**config.mk**
```make
export PLATFORM = ihp-sg13g2
export DESIGN_NAME = mdu_iter
export DESIGN_NICKNAME = d
export VERILOG_FILES = /design/src/rtl/mdu_pkg.sv /design/src/rtl/mdu_div_serial.sv /design/src/rtl/mdu_iter.sv
export SDC_FILE = /design/constraint.sdc
export NUM_CORES = 2
export LEC_CHECK = 0
export ABC_AREA = 0
export BUFFER_PORTS_ARGS = -buffer_cell sg13g2_buf_2
export CORE_ASPECT_RATIO = 0.5
export CORE_UTILIZATION = 50
export DETAILED_ROUTE_END_ITERATION = 8
export PLACE_DENSITY_LB_ADDON = 0.12
export SKIP_LAST_GASP = 1
export SYNTH_ARGS = -nofsm -noshare
export SYNTH_HDL_FRONTEND = slang
export SYNTH_SLANG_ARGS = --single-unit
```
**constraint.sdc**
```tcl
create_clock -name clk -period 8.6 [get_ports clk]
set_clock_uncertainty 0.15 [all_clocks]
set_input_delay 1.72 -clock clk [delete_from_list [all_inputs] [get_ports clk]]
set_output_delay 1.72 -clock clk [all_outputs]
set_load 0.05 [all_outputs]
```
**src/rtl/mdu_pkg.sv**
```systemverilog
// Shared encodings for the iterative multiply/divide unit: operation codes,
// FSM state values and the default multiply latency.
package mdu_pkg;

  localparam logic [3:0] MDU_OP_NONE  = 4'd0;
  localparam logic [3:0] MDU_OP_MULT  = 4'd1;
  localparam logic [3:0] MDU_OP_MULTU = 4'd2;
  localparam logic [3:0] MDU_OP_DIV   = 4'd3;
  localparam logic [3:0] MDU_OP_DIVU  = 4'd4;
  localparam logic [3:0] MDU_OP_MTHI  = 4'd5;
  localparam logic [3:0] MDU_OP_MTLO  = 4'd6;
  localparam logic [3:0] MDU_OP_MADD  = 4'd7;
  localparam logic [3:0] MDU_OP_MADDU = 4'd8;
  localparam logic [3:0] MDU_OP_MSUB  = 4'd9;
  localparam logic [3:0] MDU_OP_MSUBU = 4'd10;

  localparam logic [1:0] ST_IDLE = 2'd0;
  localparam logic [1:0] ST_MUL  = 2'd1;
  localparam logic [1:0] ST_DIV  = 2'd2;

  localparam int MDU_MUL_LAT_DEFAULT = 5;

  typedef enum logic [1:0] {
    ACC_SET = 2'd0,
    ACC_ADD = 2'd1,
    ACC_SUB = 2'd2
  } acc_mode_e;

endpackage

```
**src/rtl/mdu_div_serial.sv**
```systemverilog
// Restoring divider on unsigned magnitudes, one quotient bit per step.
// quot_o/rem_o show the result of the step in progress so the owner can commit on the last step.
module mdu_div_serial #(
  parameter int WIDTH = 32
) (
  input  logic             clk,
  input  logic             reset,
  input  logic             load_i,
  input  logic             step_i,
  input  logic [WIDTH-1:0] dividend_i,
  input  logic [WIDTH-1:0] divisor_i,
  output logic [WIDTH-1:0] quot_o,
  output logic [WIDTH-1:0] rem_o
);

  logic [WIDTH-1:0] rem_q, quot_q, dvsr_q;
  logic [WIDTH:0]   shifted, diff;
  logic             fits;

  // Partial remainder stays below the divisor, so one extra bit holds the trial subtract.
  assign shifted = {rem_q, quot_q[WIDTH-1]};
  assign diff    = shifted - {1'b0, dvsr_q};
  assign fits    = ~diff[WIDTH];
  assign rem_o   = fits ? diff[WIDTH-1:0] : shifted[WIDTH-1:0];
  assign quot_o  = {quot_q[WIDTH-2:0], fits};

  always_ff @(posedge clk or negedge reset) begin
    if (!reset) begin
      rem_q  <= '0;
      quot_q <= '0;
      dvsr_q <= '0;
    end else if (load_i) begin
      rem_q  <= '0;
      quot_q <= dividend_i;
      dvsr_q <= divisor_i;
    end else if (step_i) begin
      rem_q  <= rem_o;
      quot_q <= quot_o;
    end
  end

endmodule

```
**src/rtl/mdu_iter.sv**
```systemverilog
// Multiply/divide unit with fixed multiply latency, serial divider and pipeline cancel.
// state   | meaning
// ST_IDLE | ready for issue; mthi/mtlo complete here
// ST_MUL  | product held in shadow, counting down to commit
// ST_DIV  | serial divide running, one quotient bit per cycle
module mdu_iter
  import mdu_pkg::*;
#(
  parameter int WIDTH   = 32,
  parameter int MUL_LAT = MDU_MUL_LAT_DEFAULT,
  parameter int DIV_LAT = WIDTH
) (
  input  logic             clk,
  input  logic             reset,
  input  logic [WIDTH-1:0] MDU_i_Operand1,
  input  logic [WIDTH-1:0] MDU_i_Operand2,
  input  logic [3:0]       MDU_i_Operation,
  input  logic             MDU_i_Start,
  input  logic             MDU_i_Cancel,
  output logic             MDU_o_Busy,
  output logic [WIDTH-1:0] MDU_o_Hi,
  output logic [WIDTH-1:0] MDU_o_Lo
);

  localparam int CNT_MAX = (MUL_LAT > DIV_LAT) ? MUL_LAT : DIV_LAT;
  localparam int CW      = $clog2(CNT_MAX + 1);

  logic [1:0]         state_q, state_d;
  logic [CW-1:0]      cnt_q, cnt_d;
  logic [WIDTH-1:0]   hi_q, hi_d, lo_q, lo_d;
  logic [2*WIDTH-1:0] prod_q, prod_d;
  acc_mode_e          acc_q, acc_d;
  logic               qneg_q, qneg_d, rneg_q, rneg_d, dz_q, dz_d;

  logic               is_mul, sgn_mul, is_div, sgn_div, op1_neg, op2_neg, div_load;
  logic [WIDTH-1:0]   mag1, mag2, div_quot, div_rem, quot_fix, rem_fix;
  logic [2*WIDTH-1:0] ext1, ext2, product, acc_sum, acc_dif;

  always_comb begin
    is_mul  = 1'b0;
    sgn_mul = 1'b0;
    is_div  = 1'b0;
    sgn_div = 1'b0;
    case (MDU_i_Operation)
      MDU_OP_MULT, MDU_OP_MADD, MDU_OP_MSUB: begin
        is_mul  = 1'b1;
        sgn_mul = 1'b1;
      end
      MDU_OP_MULTU, MDU_OP_MADDU, MDU_OP_MSUBU: is_mul = 1'b1;
      MDU_OP_DIV: begin
        is_div  = 1'b1;
        sgn_div = 1'b1;
      end
      MDU_OP_DIVU: is_div = 1'b1;
      default: ;
    endcase
  end

  assign ext1    = {{WIDTH{sgn_mul & MDU_i_Operand1[WIDTH-1]}}, MDU_i_Operand1};
  assign ext2    = {{WIDTH{sgn_mul & MDU_i_Operand2[WIDTH-1]}}, MDU_i_Operand2};
  assign product = ext1 * ext2;
  assign acc_sum = {hi_q, lo_q} + prod_q;
  assign acc_dif = {hi_q, lo_q} - prod_q;

  assign op1_neg = sgn_div & MDU_i_Operand1[WIDTH-1];
  assign op2_neg = sgn_div & MDU_i_Operand2[WIDTH-1];
  assign mag1    = op1_neg ? -MDU_i_Operand1 : MDU_i_Operand1;
  assign mag2    = op2_neg ? -MDU_i_Operand2 : MDU_i_Operand2;
  assign quot_fix = qneg_q ? -div_quot : div_quot;
  assign rem_fix  = rneg_q ? -div_rem  : div_rem;

  mdu_div_serial #(.WIDTH(WIDTH)) u_div (
    .clk        (clk),
    .reset      (reset),
    .load_i     (div_load),
    .step_i     (state_q == ST_DIV),
    .dividend_i (mag1),
    .divisor_i  (mag2),
    .quot_o     (div_quot),
    .rem_o      (div_rem)
  );

  always_comb begin
    state_d  = state_q;
    cnt_d    = cnt_q;
    hi_d     = hi_q;
    lo_d     = lo_q;
    prod_d   = prod_q;
    acc_d    = acc_q;
    qneg_d   = qneg_q;
    rneg_d   = rneg_q;
    dz_d     = dz_q;
    div_load = 1'b0;
    case (state_q)
      ST_IDLE: begin
        if (MDU_i_Start && !MDU_i_Cancel) begin
          if (is_mul) begin
            state_d = ST_MUL;
            cnt_d   = CW'(MUL_LAT);
            prod_d  = product;
            if (MDU_i_Operation == MDU_OP_MADD || MDU_i_Operation == MDU_OP_MADDU)
              acc_d = ACC_ADD;
            else if (MDU_i_Operation == MDU_OP_MSUB || MDU_i_Operation == MDU_OP_MSUBU)
              acc_d = ACC_SUB;
            else
              acc_d = ACC_SET;
          end else if (is_div) begin
            state_d  = ST_DIV;
            cnt_d    = CW'(WIDTH);
            div_load = 1'b1;
            qneg_d   = op1_neg ^ op2_neg;
            rneg_d   = op1_neg;
            dz_d     = (MDU_i_Operand2 == '0);
          end else if (MDU_i_Operation == MDU_OP_MTHI) begin
            hi_d = MDU_i_Operand1;
          end else if (MDU_i_Operation == MDU_OP_MTLO) begin
            lo_d = MDU_i_Operand1;
          end
        end
      end
      ST_MUL, ST_DIV: begin
        if (MDU_i_Cancel) begin
          state_d = ST_IDLE;
          cnt_d   = '0;
        end else begin
          cnt_d = cnt_q - CW'(1);
          if (cnt_q == CW'(1)) begin
            state_d = ST_IDLE;
            if (state_q == ST_MUL) begin
              case (acc_q)
                ACC_ADD: {hi_d, lo_d} = acc_sum;
                ACC_SUB: {hi_d, lo_d} = acc_dif;
                default: {hi_d, lo_d} = prod_q;
              endcase
            end else if (!dz_q) begin
              lo_d = quot_fix;
              hi_d = rem_fix;
            end
          end
        end
      end
      default: state_d = ST_IDLE;
    endcase
  end

  always_ff @(posedge clk or negedge reset) begin
    if (!reset) begin
      state_q <= ST_IDLE;
      cnt_q   <= '0;
      hi_q    <= '0;
      lo_q    <= '0;
      prod_q  <= '0;
      acc_q   <= ACC_SET;
      qneg_q  <= 1'b0;
      rneg_q  <= 1'b0;
      dz_q    <= 1'b0;
    end else begin
      state_q <= state_d;
      cnt_q   <= cnt_d;
      hi_q    <= hi_d;
      lo_q    <= lo_d;
      prod_q  <= prod_d;
      acc_q   <= acc_d;
      qneg_q  <= qneg_d;
      rneg_q  <= rneg_d;
      dz_q    <= dz_d;
    end
  end

  assign MDU_o_Busy = (state_q != ST_IDLE);
  assign MDU_o_Hi   = hi_q;
  assign MDU_o_Lo   = lo_q;

endmodule

```
==> metrics.md <==
| Metric | Value |
|---|---|
| Max-slew headroom | `56.6%` |
| Critical Path AT | `8080 ps` |
| F_max | `0.124 GHz` |
| DP Wirelength | `293000 um` |
| CP startpoint | `MDU_i_Operand2[10]` |
| Inserted Diodes | `0` |
| Period minus WS final | `8090 ps` |
| Outcome | `finished clean` |
| Remaining DRCs | `0` |
| Number of synthesized register bits | `237` |
| Final nets | `12500` |
| Final Util | `48.5%` |
| Initial Utilization | `50.4%` |
| Clock Sinks | `237` |
| GRT Overall Usage | `13.1%` |
| Antenna viol nets, final | `0` |
| Vias per inst | `6.39` |
| Number of tap instances | `0` |
| R2R Setup Slk | `1750 ps` |
| Area Growth Syn to Fin | `-3.65%` |
| Worst Setup Start Kind | `input port` |
| CTS tree | `done` |
| Min-delay worst type | `flop to flop` |
| Slowest CP cell | `buf_1` |
| Top cell by count, worst path | `o21ai_1` |
| Avg Cell Area, Syn | `10.9 sq um` |
| Crit path kind | `input port to flop` |
| Fill cells | `17800` |
| Reg2reg end | `MDU_o_Hi[30]` |
| Required time of the worst setup path | `8590 ps` |
| Register area share after synthesis | `8.35%` |
| Fin. Hold Viols | `0` |
| Mapped Cells | `12700` |
| Unique masters post-synth | `39` |
| GP Congestion | `0.506` |
| Syn Std Cell Area | `139000 sq um` |
| Slew Limit Fails | `0` |
| Gr ovfl total | `0` |
| Core ar. | `276000 sq um` |
| Horiz. Die Dim | `781 um` |
| Detail Route Metal4 WL | `12800 um` |
| CTS Buf Count | `39` |
| DR pass1 iterations | `5` |
| Buffers added on ports | `136` |
| Metal2 Wirelength | `161000 um` |
| Yosys synthesis warning count | `1` |
| Share of cells above drive strength 1 | `3.32%` |
| Largest net degree at the start of global routing | `9` |
| Die area | `319000 sq um` |
| Row Count | `98` |
| Max-fanout violation count | `0` |
| Vias in the first global route | `74700` |
| Root buf cell | `buf_16` |
| Cells on worst reg2reg path | `39` |
| Maximum fanout along the worst path | `8` |
| Worst Tran Pin Value | `1090 ps` |
| Max layer used | `Metal5` |
| Vias | `79400` |
| Final WL | `342000 um` |
| Routed len/inst | `27.5 um` |
| Worst Setup EP | `prod_q[61]` |
| Syn nets | `12800` |
| Initial antenna violation count | `1` |
| Most frequent cells in the layout | `nand2_1 (2044), xnor2_1 (1825), o21ai_1 (1415)` |
| Critical Path Stages | `44` |
| H-tree Lvls | `3` |
| Worst reg2reg startpoint | `u_div.rem_q[0]` |
| I/O Pins | `137` |
| Setup Viol. Count Final | `0` |
| Buf/Inv on CP | `9` |
| CP delay by family, top | `compound AO/OA/AOI/OAI gates` |
| RSZ-0062 raised after global routing | `true` |
| Clk buf depth | `3` |
| CP max stage delay | `260 ps` |
| Most common cell after layout, fill and taps aside | `nand2_1` |
| Fin crit share | `94.0%` |
| Clock Latency Late Sink | `270 ps` |
| Crit end category | `flop` |
| DR iter-0 viols | `4774` |
| Die Ht | `408 um` |
| Worst-path clk slew | `30 ps` |
| First-pass GRT wire length | `507000 um` |
| Max_cap viols | `0` |
| Metal3 wire length | `167000 um` |
==> registers in the layout, summed over array words and instances (netlist names), 2 cells and up <==
name	cells
prod_q	64
MDU_o_Hi	32
MDU_o_Lo	32
u_div.dvsr_q	32
u_div.quot_q	32
u_div.rem_q	32
cnt_q	6
acc_q	2
state_q	2
==> layout make-up <==
type | instances | area (sq um) | area share (%)
timing repair buffer | 1283 | 10100 | 7.56
inverter | 394 | 2150 | 1.60
sequential | 237 | 11600 | 8.66
multi-input combinational | 10500 | 108000 | 80.8
clock buffer | 42 | 1880 | 1.41
==> metrics by stage <==
step | hold WS [ps] | setup slack (ps) | TNS, ps | instance area [sq um] | cells
6_report | 140 | 512 | 0 | 134000 | 12400
5_1_grt | 152 | -97.1 | -122 | 134000 | 12400
2_1_floorplan | 117 | 1790 | 0 | 139000 | 12700
4_1_cts | 139 | 298 | 0 | 133000 | 12300
3_5_place_dp | 131 | -20.4 | -36.1 | 131000 | 12300
3_3_place_gp | 120 | 82.3 | 0 | 131000 | 12300
==> timing repair <==
item                                    CTS  global route
hold buffers                              0             0
setup buffers                             0           117
endpoints found under the setup margin    0             7
gates resized for setup                   0            50
==> metal layers <==
metal	global-route usage [%]	vias to the layer above
Metal1	-	40900
Metal2	28.8	36600
Metal3	23.9	1915
Metal4	0.0801	32
Metal5	0.0137	-
==> how the worst min path moves through the flow <==
stage,startpoint,endpoint,slack [ps],depth (start not counted)
after CTS,prod_q[17],prod_q[17],140,2
after detailed placement,prod_q[17],prod_q[17],130,2
final,u_div.dvsr_q[4],u_div.dvsr_q[4],140,2
after floorplan,u_div.rem_q[12],u_div.rem_q[12],120,2
after global routing,u_div.rem_q[12],u_div.rem_q[12],150,2
after global placement,prod_q[17],prod_q[17],120,2
==> cells by family after synthesis <==
group                  after synthesis  share of synthesized area, %
multiplexers                        97                          1.27
AO/OA/AOI/OAI                     2992                          21.4
buffers and inverters             2021                          13.9
AND/OR/NAND/NOR                   4879                          29.0
flip-flops                         237                          8.35
XOR/XNOR                          2503                          26.1
==> worst min-delay path: cells and delay by family (launching register included) <==
family	cells	cell delay (ps)
AND/OR/NAND/NOR	1	40
AO/OA/AOI/OAI	1	40
flip-flops	1	180
==> cell usage after synthesis, drive strengths merged <==
library cell	instances	area, sq um
nand2	2067	15100
xnor2	1825	26500
buf	1627	17200
o21ai	1415	12800
nor2	896	6520
a21oi	797	7280
xor2	678	9840
inv	394	2150
a22oi	324	3510
and2	309	2800
a21o	277	3520
or2	276	2500
nand2b	266	2430
dfrbpq	237	11600
nand3	217	1970
nor2b	215	1960
nand4	204	2220
nor3	181	1660
a221oi	179	2600
mux2	97	1760
and3	68	864
or3	54	686
nand3b	44	559
nor4	40	468
and4	29	421
or4	13	189
Power is not shown: default switching activity piles up to over one toggle a cycle in this logic, so the estimate is an artifact.
